**config.mk**
```make
export PLATFORM = asap7
export DESIGN_NAME = conv_mem_sequencer
export DESIGN_NICKNAME = d
export VERILOG_FILES = /design/src/rtl/conv_mem_sequencer_pkg.sv /design/src/rtl/conv_mem_sequencer_latency_valid_pipe.sv /design/src/rtl/conv_mem_sequencer.sv
export SDC_FILE = /design/constraint.sdc
export NUM_CORES = 1
export LEC_CHECK = 0
export ABC_AREA = 1
export BUFFER_PORTS_ARGS = -buffer_cell BUFx3_ASAP7_75t_R
export CORE_MARGIN = 0.5
export CORE_UTILIZATION = 40
export CORNER = BC
export DETAILED_ROUTE_END_ITERATION = 16
export GPL_TIMING_DRIVEN = 1
export PLACE_DENSITY = 0.65
export SLEW_MARGIN = 5
export SYNTH_ARGS = -nofsm -noshare
export SYNTH_HDL_FRONTEND = slang
export SYNTH_SLANG_ARGS = --single-unit
```
**constraint.sdc**
```tcl
# times in ps, capacitances in fF
create_clock -name CLK100MHZ -period 210 [get_ports CLK100MHZ]
set_input_delay 42 -clock CLK100MHZ [delete_from_list [all_inputs] [get_ports CLK100MHZ]]
set_output_delay 42 -clock CLK100MHZ [all_outputs]
set_load 2 [all_outputs]
```
**src/rtl/conv_mem_sequencer_pkg.sv**
```systemverilog
// Shared widths and sequencer state encoding for the Conv / bram_memory datapath.
package conv_mem_sequencer_pkg;

  localparam int DEF_BIT_LEN    = 8;
  localparam int DEF_RAM_WIDTH  = 13;
  localparam int DEF_NB_ADDRESS = 10;
  localparam int DEF_M_LEN      = 3;
  localparam int DEF_CONV_LAT   = 6;

  typedef enum logic [2:0] {
    ST_IDLE   = 3'd0,
    ST_LOAD_K = 3'd1,
    ST_RUN    = 3'd2,
    ST_DRAIN  = 3'd3,
    ST_DONE   = 3'd4
  } seq_state_e;

endpackage

```
**src/rtl/conv_mem_sequencer_latency_valid_pipe.sv**
```systemverilog
// DEPTH-deep valid shift register with advance enable, clear and empty flag.
module latency_valid_pipe #(
  parameter int DEPTH = 6
) (
  input  logic clk,
  input  logic rst_n,
  input  logic en,
  input  logic clr,
  input  logic din,
  output logic dout,
  output logic empty
);

  logic [DEPTH-1:0] pipe_q, pipe_d;

  always_comb begin
    pipe_d = pipe_q;
    if (clr) begin
      pipe_d = '0;
    end else if (en) begin
      pipe_d[0] = din;
      for (int i = 1; i < DEPTH; i++) begin
        pipe_d[i] = pipe_q[i-1];
      end
    end
  end

  always_ff @(posedge clk) begin
    if (!rst_n) pipe_q <= '0;
    else        pipe_q <= pipe_d;
  end

  assign dout  = pipe_q[DEPTH-1];
  assign empty = (pipe_q == '0);

endmodule

```
**src/rtl/conv_mem_sequencer.sv**
```systemverilog
// Sequences kernel load, image streaming and latency-aligned write-back for one Conv pass.
module conv_mem_sequencer
  import conv_mem_sequencer_pkg::*;
#(
  parameter int BIT_LEN    = DEF_BIT_LEN,
  parameter int RAM_WIDTH  = DEF_RAM_WIDTH,
  parameter int NB_ADDRESS = DEF_NB_ADDRESS,
  parameter int M_LEN      = DEF_M_LEN,
  parameter int CONV_LAT   = DEF_CONV_LAT
) (
  input  logic                  CLK100MHZ,
  input  logic                  i_reset,
  input  logic                  i_start,
  input  logic                  i_abort,
  input  logic                  i_en,
  input  logic [NB_ADDRESS-1:0] i_last_addr,
  input  logic [NB_ADDRESS-1:0] i_micro_addr,
  input  logic                  i_k_valid,
  output logic                  o_k_ready,
  output logic                  o_selecK_I,
  output logic                  o_conv_valid,
  input  logic [RAM_WIDTH-1:0]  i_conv_data,
  output logic [NB_ADDRESS-1:0] o_rd_addr,
  output logic [NB_ADDRESS-1:0] o_wr_addr,
  output logic                  o_wr_en,
  output logic [RAM_WIDTH-1:0]  o_wr_data,
  output logic                  o_busy,
  output logic                  o_done
);

  localparam int              KCNT_W = $clog2(M_LEN + 1);
  localparam logic [KCNT_W-1:0] K_LAST = KCNT_W'(M_LEN - 1);

  seq_state_e            state_q, state_d;
  logic [KCNT_W-1:0]     kcnt_q, kcnt_d;
  logic [NB_ADDRESS-1:0] rd_q, rd_d;
  logic [NB_ADDRESS-1:0] wr_q, wr_d;
  logic [NB_ADDRESS-1:0] last_q, last_d;
  logic                  wr_en_q, wr_en_d;
  logic [RAM_WIDTH-1:0]  wr_data_q, wr_data_d;
  logic                  done_q, done_d;

  logic pipe_en, pipe_in, pipe_out, pipe_empty;
  logic k_accept, wr_fire;

  latency_valid_pipe #(.DEPTH(CONV_LAT)) u_vpipe (
    .clk   (CLK100MHZ),
    .rst_n (i_reset),
    .en    (pipe_en),
    .clr   (i_abort),
    .din   (pipe_in),
    .dout  (pipe_out),
    .empty (pipe_empty)
  );

  always_comb begin
    state_d      = state_q;
    kcnt_d       = kcnt_q;
    rd_d         = rd_q;
    wr_d         = wr_q;
    last_d       = last_q;
    wr_en_d      = wr_en_q;
    wr_data_d    = wr_data_q;
    done_d       = done_q;
    o_selecK_I   = 1'b0;
    o_k_ready    = 1'b0;
    o_conv_valid = 1'b0;
    o_rd_addr    = rd_q;
    pipe_en      = 1'b0;
    pipe_in      = 1'b0;
    k_accept     = 1'b0;

    // A registered write is held through a stall and retired on the next enabled cycle.
    wr_fire = wr_en_q & i_en;
    if (wr_fire) wr_d = wr_q + 1'b1;
    if (i_en) begin
      wr_en_d   = pipe_out;
      wr_data_d = i_conv_data;
    end

    case (state_q)
      ST_IDLE, ST_DONE: begin
        o_rd_addr = i_micro_addr;
        if (state_q == ST_DONE) state_d = ST_IDLE;
        if (i_start) begin
          state_d = ST_LOAD_K;
          last_d  = i_last_addr;
          kcnt_d  = '0;
          rd_d    = '0;
          wr_d    = '0;
          done_d  = 1'b0;
        end
      end
      ST_LOAD_K: begin
        o_k_ready    = i_en;
        k_accept     = i_k_valid & i_en;
        o_conv_valid = k_accept;
        if (k_accept) begin
          kcnt_d = kcnt_q + 1'b1;
          if (kcnt_q == K_LAST) state_d = ST_RUN;
        end
      end
      ST_RUN: begin
        o_selecK_I   = 1'b1;
        o_conv_valid = i_en;
        pipe_en      = i_en;
        pipe_in      = 1'b1;
        if (i_en) begin
          if (rd_q == last_q) state_d = ST_DRAIN;
          else                rd_d    = rd_q + 1'b1;
        end
      end
      ST_DRAIN: begin
        o_selecK_I   = 1'b1;
        o_conv_valid = i_en;
        pipe_en      = i_en;
        // Leave only once the final pending write has actually been retired.
        if (pipe_empty && (i_en || !wr_en_q)) begin
          state_d = ST_DONE;
          done_d  = 1'b1;
        end
      end
      default: state_d = ST_IDLE;
    endcase

    if (i_abort) begin
      state_d = ST_IDLE;
      done_d  = 1'b0;
      wr_en_d = 1'b0;
    end
  end

  always_ff @(posedge CLK100MHZ) begin
    if (!i_reset) begin
      state_q   <= ST_IDLE;
      kcnt_q    <= '0;
      rd_q      <= '0;
      wr_q      <= '0;
      last_q    <= '0;
      wr_en_q   <= 1'b0;
      wr_data_q <= '0;
      done_q    <= 1'b0;
    end else begin
      state_q   <= state_d;
      kcnt_q    <= kcnt_d;
      rd_q      <= rd_d;
      wr_q      <= wr_d;
      last_q    <= last_d;
      wr_en_q   <= wr_en_d;
      wr_data_q <= wr_data_d;
      done_q    <= done_d;
    end
  end

  assign o_wr_en   = wr_en_q & i_en;
  assign o_wr_addr = wr_q;
  assign o_wr_data = wr_data_q;
  assign o_busy    = (state_q == ST_LOAD_K) || (state_q == ST_RUN) || (state_q == ST_DRAIN);
  assign o_done    = done_q;

endmodule

```
==> results of run 1 <==
-- cells by family after synthesis --
family,after synthesis
buffers and inverters,81
and+or+nand+nor,105
xor gates and xnor gates,17
AOI/OAI and AO/OA,117
DFF,56
-- worst max-delay path, stage by stage (launching register included) --
cell and delay (ps):
DFFHQNx2 58, BUFx3 20, AND3x4 18, AO21x1 16
BUFx3 14
-- how the worst max path moves through the flow --
stage,start,to,slack [ps],depth (start not counted)
2_1_floorplan,state_q[1],state_q[0],27,9
6_report,state_q[1],o_conv_valid,-4,4
3_5_place_dp,rd_q[0],rd_q[5],13,9
3_3_place_gp,rd_q[4],rd_q[5],16,9
5_1_grt,state_q[1],o_conv_valid,-9,4
4_1_cts,state_q[1],o_rd_addr[9],-2,4
-- power by group --
group	leakage, uW	switching [uW]	internal (uW)
Sequential	0.00921	13.3	421
Combinational	0.0282	124	131
Clock	0.000746	138	101
Total	0.0382	275	652
-- flip-flops by register name (all words and copies together) (netlist names) --
register,flops
u_vpipe.pipe_q,6
last_q,10
o_wr_addr,10
o_done,1
state_q,3
wr_en_q,1
kcnt_q,2
o_wr_data,13
rd_q,10
-- layout make-up --
type                       instances  area, sq um
tap                               78        2.274
inverter                          65        3.018
clock inverter                     1       0.3208
clock buffer                       7       0.8165
sequential                        56        16.36
fill                             626        54.69
multi-input combinational        239        25.41
timing repair buffer             101        9.127
-- per-layer routing --
metal / vias to the layer above / share of wire / track usage
M6: 0 / 0 / 0
M7: - / 0 / 0
M1: 1386 / - / -
M5: 0 / 0.041 / 0.02705
M4: 58 / 0.059 / 0.02473
M2: 1684 / 0.44 / 0.1915
M3: 135 / 0.46 / 0.1450
-- through the flow --
stage          utilization  hold slack [ps]  std cells  power, uW  TNS [ps]
3_5_place_dp        0.4869            42.06        527      685.3         0
2_1_floorplan            -            40.37        376      627.1         0
4_1_cts             0.5077            6.628        544      922.6    -5.412
6_report            0.5118            7.244        547      927.4    -12.82
3_3_place_gp        0.4869            42.28        527      684.1         0
5_1_grt             0.5118            5.059        547      954.6    -86.86
-- cell usage in the layout (no fill, tap or decap), drive strengths merged --
cell type  count
OA21          53
CKINVDC        1
AOI22          1
AOI21         26
AND3          26
NAND2         29
OR4            1
AO21          21
INV           65
NOR3           1
AND4           3
BUF          108
OAI21         13
XNOR2         10
NOR2          30
AND2          11
DFFHQN        56
XOR2           7
OA211          2
AOI211         1
NAND3          4
-- timing repair --
action                                  CTS  global route
hold endpoints to repair                  0             0
setup buffers                             9             2
hold buffers                              0             0
cloned                                    0             1
pin swaps                                 2             7
gates resized for setup                  12            10
endpoints found under the setup margin   12            23
==> results.json, run 1 <==
{
  "irDropWorstVdd_uv": 4841,
  "yosysSeqAreaShare": 0.3562,
  "synth_comb_area_leader": "compound AO/OA/AOI/OAI gates",
  "rsz0062_at_grt": "yes",
  "n_antenna_cell": 0,
  "synth_cell_types": 30,
  "power_density_nw_per_um2": 16180,
  "h-tree-depth": 2,
  "synth-xor-area-share": 0.06075,
  "clock_skew_ps": 3.436,
  "syn_nets": 415,
  "yosys_register_bits": 56,
  "drv_slew": 0,
  "m4_length_um": 50,
  "fmax_mhz": 4677,
  "syn_area_per_cell_sq_um": 0.1219,
  "synthAdderAreaFrac": 0,
  "r2r_setup_slack_ps": 2,
  "wl_m2_um": 375,
  "violations": "negative setup slack",
  "maxCapViolations": 0,
  "yosys-top-cells-area": "DFFHQNx1, OA21x2, AOI21x1",
  "yosys.area.top_type": "DFFHQNx1",
  "cp_max_fo": 7,
  "drtIter0Drc": 54,
  "hold_violations": 0,
  "drt_pass1_iterations": 4,
  "clkSlewWorstSetupHoldPaths_ps": 24,
  "numPortBuffers": 77,
  "yosys_warnings": 1,
  "cts_buffers": 5,
  "cts_tree": "built",
  "layout_min_cycle_time_ps": 213.8,
  "synth_compound_area_frac": 0.2694,
  "synth-main-ff-cell": "DFFHQNx1",
  "status": "finished, violations left",
  "fin_nets": 507,
  "wirelength_um": 849,
  "grt_pass1_vias": 3240,
  "die_x_um": 11.71,
  "slew_headroom": 0.7409,
  "setup_violations": 9,
  "postSynthCellCount": 376,
  "p_leak_uw": 0.03820,
  "min_path_cells": 2,
  "netlist_area_sq_um": 45.84,
  "crit_type": "reg -> out",
  "worstMarginPinSlew_ps": 82.92,
  "reg2reg_depth": 12,
  "cp.arrival_ps": 172,
  "pre_cts_ws_ps": 12.80,
  "num_rows": 39,
  "start_util": 0.4092,
  "drive_above_1_share": 0.4371,
  "r2r_start": "state_q[0]",
  "start_kind": "flop",
  "min_to": "o_wr_data[7]",
  "dp_hpwl_um": 645.2,
  "hold_class": "in -> reg",
  "grt_max_degree": 22,
  "grt_pass1_wl_um": 1419,
  "timing.rr.end": "state_q[0]",
  "synth-async-reset-ratio": 0,
  "route.m3.wl_um": 387,
  "gr-usage-all-layers": 0.07882,
  "io_pins": 78,
  "die_h_um": 11.71,
  "synth-simple-area-share": 0.2188,
  "hp-start": "i_conv_data[7]",
  "crit_required_ps": 168,
  "syn2layout_area_growth_pct": 25.06,
  "gp_congestion": 0.5798,
  "coreArea_sq_um": 112.0,
  "synthTopCellsByCount": "INVx1, DFFHQNx1, OA21x2",
  "root_buffer": "BUFx4",
  "drtAntennaViolNets": 0,
  "wl_per_cell_um": 1.552,
  "vias": 3263,
  "place_area_sq_um": 54.54,
  "worst_slack_ps": -3.806,
  "drcViolationCount": 0,
  "dieArea_sq_um": 137.0,
  "clock_path_buffers": 2,
  "vias_per_cell": 5.965,
  "fin_crit_sh": 1.018,
  "clock_sinks": 56,
  "grt-ovfl-total": 0,
  "worstSkewPairLatency_ps": 45,
  "worstSetupEndpointType": "output port",
  "synth_top_area_share": 0.3562,
  "final_area_sq_um": 57.33,
  "yosysMostFrequentCell": "INVx1"
}
Power figures use the tool's default switching activity.
==> inputs of run 2 (changes only) <==
Clock period 210 ps to 240 ps, I/O delays scaled along.
==> run 2 against run 1 <==
Effect of this change: the run now ends clean; clock power fell by 13%; sequential share of layout area rose by 0.99 points; power fell by 15%; worst hold slack improved by 6.0 ps; count of clock-buffer cells in the layout did not move; wire length fell by 1.4%; non-clock buffer count fell by 15; setup slack improved by 11 ps; critical path depth did not move; first-iteration DRC count rose by 20%; utilization fell by 1.7 points; clock skew rose by 0.99 ps; critical path type unchanged; largest cell class unchanged; highest routed layer unchanged.
==> results.json, run 2 (same netlist as run 1, synthesis figures left out) <==
{
  "h-tree-depth": 2,
  "fin_cells": 532,
  "mostFrequentLayoutCells": "BUFx3, INVx1, DFFHQNx1",
  "drcViolationCount": 0,
  "p_leak_uw": 0.03557,
  "clock_path_buffers": 2,
  "crit_type": "reg -> out",
  "wl_per_cell_um": 1.573,
  "vias": 3300,
  "rsz0062_at_grt": "no",
  "reg2reg_depth": 8,
  "grt_max_degree": 22,
  "r2r_start": "rd_q[0]",
  "die_h_um": 11.71,
  "clock_skew_ps": 4.424,
  "layout_min_cycle_time_ps": 233.3,
  "finalPower_uw": 791.9,
  "worstSkewPairLatency_ps": 46,
  "start_kind": "flop",
  "wirelength_um": 837,
  "gp_congestion": 0.5487,
  "power_density_nw_per_um2": 14290,
  "path_cells": "AND2x2, INVx2, AO21x1, BUFx3",
  "grt-ovfl-total": 0,
  "drive_above_1_share": 0.4119,
  "r2r_setup_slack_ps": 20,
  "dp.cells": 522,
  "numPortBuffers": 77,
  "fmax_mhz": 4287,
  "n_antenna_cell": 0,
  "largest_register_ffs": 13,
  "cp_max_fo": 11,
  "slew_headroom": 0.7117,
  "final_common_cell": "BUFx3",
  "setup_tns_ps": 0,
  "dp_hpwl_um": 649.4,
  "fin_nets": 492,
  "hp-start": "i_conv_data[7]",
  "irDropWorstVdd_uv": 4865,
  "worstMarginPinSlew_ps": 92.27,
  "drv_slew": 0,
  "timing.rr.end": "rd_q[5]",
  "io_pins": 78,
  "grt_pass1_vias": 3094,
  "cts_tree": "built",
  "seqCellArea_sq_um": 16.36,
  "root_buffer": "BUFx4",
  "clkSlewWorstSetupHoldPaths_ps": 23,
  "utilization": 0.4946,
  "fill_cells": 623,
  "hold_class": "in -> reg",
  "die_x_um": 11.71,
  "route.m3.wl_um": 373,
  "hold_violations": 0,
  "multi_input_area_sq_um": 25.17,
  "gr-usage-all-layers": 0.07797,
  "cp.arrival_ps": 185,
  "maxCapViolations": 0,
  "critPathMaxStageDelay_ps": 57,
  "syn2layout_area_growth_pct": 20.86,
  "setup_violations": 0,
  "grt_pass1_wl_um": 1386,
  "whs_ps": 13.26,
  "drtIter0Drc": 65,
  "status": "finished clean",
  "wl_m2_um": 356,
  "fin_crit_sh": 0.9720,
  "cts_buffers": 5,
  "clock_sinks": 56,
  "slowest_stage": "DFFHQNx2",
  "crit_required_ps": 192,
  "drt_pass1_iterations": 2,
  "dieArea_sq_um": 137.0,
  "num_rows": 39,
  "min_path_cells": 2,
  "drtAntennaViolNets": 0,
  "m4_length_um": 72,
  "coreArea_sq_um": 112.0,
  "start_util": 0.4092,
  "worstSetupEndpointType": "output port",
  "min_to": "o_wr_data[7]",
  "vias_per_cell": 6.203
}
run 2: metal layers:
metal / share of wire / vias to the layer above / global-route usage
M7: 0 / - / 0
M6: 0 / 0 / 0
M5: 0.041 / 0 / 0.02705
M4: 0.086 / 58 / 0.02945
M3: 0.45 / 157 / 0.1400
M2: 0.43 / 1731 / 0.1889
M1: - / 1354 / -
run 2: worst max-delay path by stage:
stage,endpoint,slack (ps),start
CTS,o_rd_addr[9],3,state_q[0]
global placement,rd_q[6],31,state_q[1]
detailed placement,rd_q[4],27,state_q[1]
finish,o_rd_addr[9],7,state_q[1]
floorplan,state_q[0],57,state_q[1]
global route,o_rd_addr[3],0.4,state_q[1]
run 2: metrics by stage:
stage	setup WS (ps)	area (sq um)
6_report	6.716	55.40
3_5_place_dp	27.00	54.05
2_1_floorplan	56.72	45.84
3_3_place_gp	31.44	54.05
4_1_cts	2.898	55.21
5_1_grt	0.4097	55.40
run 2: cell type report:
| type | instances | share of cell area |
|---|---|---|
| multi-input cells | 239 | 0.4542 |
| flip-flops and latches | 56 | 0.2953 |
| repair buffers | 86 | 0.1358 |
| inverters | 65 | 0.05316 |
| well taps | 78 | 0.04105 |
| clock buffers | 7 | 0.01474 |
| clock inverters | 1 | 0.005789 |
run 2: critical path, delay by kind of cell (launching register included):
family,cells,cell delay (ps)
compound gates,1,19
buf+inv,2,34
flops,1,57
simple gates,1,27
run 2: power by group:
group	switching, uW	total (uW)	leakage, uW	internal [uW]
Clock	118	207	0.000746	88.2
Combinational	105	205	0.0256	100
Sequential	12.4	381	0.00921	368
Total	235	792	0.0356	557
run 2: timing repair:
item,CTS,global route
hold buffers,0,0
setup endpoints to repair,10,10
gates cloned,0,0
setup buffers,0,2
resized for setup,2,1
==> inputs of run 3 (changes only) <==
Settings changed: ABC_CLOCK_PERIOD_IN_PS set to 210, PLACE_DENSITY 0.65 to 0.67.
Clock period 240 ps to 210 ps, I/O delays scaled along.
==> run 3 against run 2 <==
Effect of this change: the run now ends with negative setup slack unresolved; sequential cell count stayed put; combinational power is 20% higher; power is 20% higher; setup slack worse by 8.5 ps; clock power is 30% higher; via count is 0.15% higher; critical path depth stayed put; sequential share of layout area is 0.72 points lower; clock skew is 0.15 ps lower; die area stayed put; utilization is 1.2 points higher; non-clock buffer count is 11 higher; largest cell class unchanged; largest power group unchanged.
==> results.json, run 3 (same netlist as run 1, synthesis figures left out) <==
{
  "whs_ps": 7.526,
  "fill_cells": 606,
  "utilization": 0.5064,
  "final_common_cell": "BUFx3",
  "crit_family": "flip-flops",
  "hold_violations": 0,
  "irDropWorstVdd_uv": 6623,
  "hp-start": "i_conv_data[8]",
  "drtAntennaViolNets": 0,
  "dp.cells": 528,
  "setup_tns_ps": -10.79,
  "worstMarginPinSlew_ps": 81.80,
  "clock_sinks": 56,
  "seqCellArea_sq_um": 16.34,
  "multi_input_area_sq_um": 25.34,
  "grt_max_degree": 22,
  "min_to": "o_wr_data[8]",
  "worstSetupEndpointType": "output port",
  "worst_slack_ps": -1.797,
  "worstSkewPairLatency_ps": 46,
  "path_cells": "AND2x2, INVx3, AO21x1, BUFx3",
  "min_path_cells": 2,
  "power_density_nw_per_um2": 16720,
  "cp.arrival_ps": 170,
  "die_h_um": 11.71,
  "clock_path_buffers": 2,
  "drv_slew": 0,
  "cp_max_fo": 11,
  "rsz0062_at_grt": "yes",
  "coreArea_sq_um": 112.0,
  "hold_class": "in -> reg",
  "syn2layout_area_growth_pct": 23.76,
  "num_rows": 39,
  "timing.rr.end": "rd_q[8]",
  "fin_nets": 503,
  "drive_above_1_share": 0.4258,
  "wirelength_um": 830,
  "crit_type": "reg -> out",
  "fmax_mhz": 4722,
  "numPortBuffers": 77,
  "die_x_um": 11.71,
  "grt-ovfl-total": 0,
  "cts_buffers": 5,
  "fin_cells": 543,
  "grt_pass1_wl_um": 1387,
  "p_leak_uw": 0.03740,
  "root_buffer": "BUFx4",
  "drcViolationCount": 0,
  "clock_skew_ps": 4.271,
  "layout_min_cycle_time_ps": 211.8,
  "n_antenna_cell": 0,
  "drtIter0Drc": 46,
  "vias": 3305,
  "r2r_start": "rd_q[0]",
  "cts_tree": "built",
  "start_kind": "flop",
  "setup_violations": 10,
  "critPathMaxStageDelay_ps": 50,
  "violations": "negative setup slack",
  "gr-usage-all-layers": 0.07690,
  "clkSlewWorstSetupHoldPaths_ps": 24,
  "pre_cts_ws_ps": 14.85,
  "status": "finished, violations left",
  "largest_register_ffs": 13,
  "io_pins": 78,
  "slew_headroom": 0.7444,
  "h-tree-depth": 2,
  "wl_per_cell_um": 1.529,
  "grt_pass1_vias": 3191,
  "path_buf_inv": 2,
  "r2r_setup_slack_ps": 10,
  "dieArea_sq_um": 137.0,
  "dp_hpwl_um": 655.6,
  "gp_congestion": 0.5526,
  "vias_per_cell": 6.087,
  "crit_required_ps": 168,
  "fin_crit_sh": 1.009,
  "reg2reg_depth": 9,
  "start_util": 0.4092,
  "maxCapViolations": 0,
  "drt_pass1_iterations": 3,
  "mostFrequentLayoutCells": "BUFx3, INVx1, DFFHQNx1",
  "slowest_stage": "DFFHQNx2"
}
==> run 3: final cells by class <==
type,count,area share
flip-flops and latches,56,0.2881
inverters,65,0.05243
clock buffers,8,0.02005
repair buffers,97,0.1527
well taps,78,0.04009
multi-input cells,239,0.4467
==> run 3: layer usage <==
layer	track usage	up-vias	wire (um)
M1	-	1378	-
M7	0	-	0
M2	0.1853	1716	349
M5	0.02614	0	35
M3	0.1432	152	388
M4	0.02415	59	56
M6	0	0	0
==> run 3: repair_timing <==
item	in CTS	in global routing
setup buffers	4	3
gates resized for setup	7	2
pin swaps	0	0
endpoints found under the setup margin	10	12
hold buffers	0	0
==> run 3: how the worst max path moves through the flow <==
stage | slack (ps) | to | cells after the start | from
after global placement | 16 | state_q[0] | 7 | state_q[1]
after CTS | -1 | o_rd_addr[3] | 4 | state_q[1]
after global routing | -6 | o_rd_addr[5] | 4 | state_q[1]
after floorplan | 27 | state_q[0] | 9 | state_q[1]
final | -2 | o_rd_addr[3] | 4 | state_q[1]
after detailed placement | 15 | rd_q[9] | 9 | rd_q[0]
==> run 3: per-stage QoR <==
step / power, uW / cell area (sq um)
global placement: 685.3 / 54.63
global route: 973.8 / 56.73
CTS: 948.9 / 56.42
floorplan: 627.1 / 45.84
detailed placement: 686.9 / 54.63
finish: 948.6 / 56.73
==> run 3: report_power, final <==
group / leakage [uW] / switching (uW) / internal [uW] / total [uW]
logic: 0.0273 / 122 / 124 / 246
clock network: 0.000968 / 131 / 138 / 270
registers: 0.00917 / 12.4 / 421 / 433
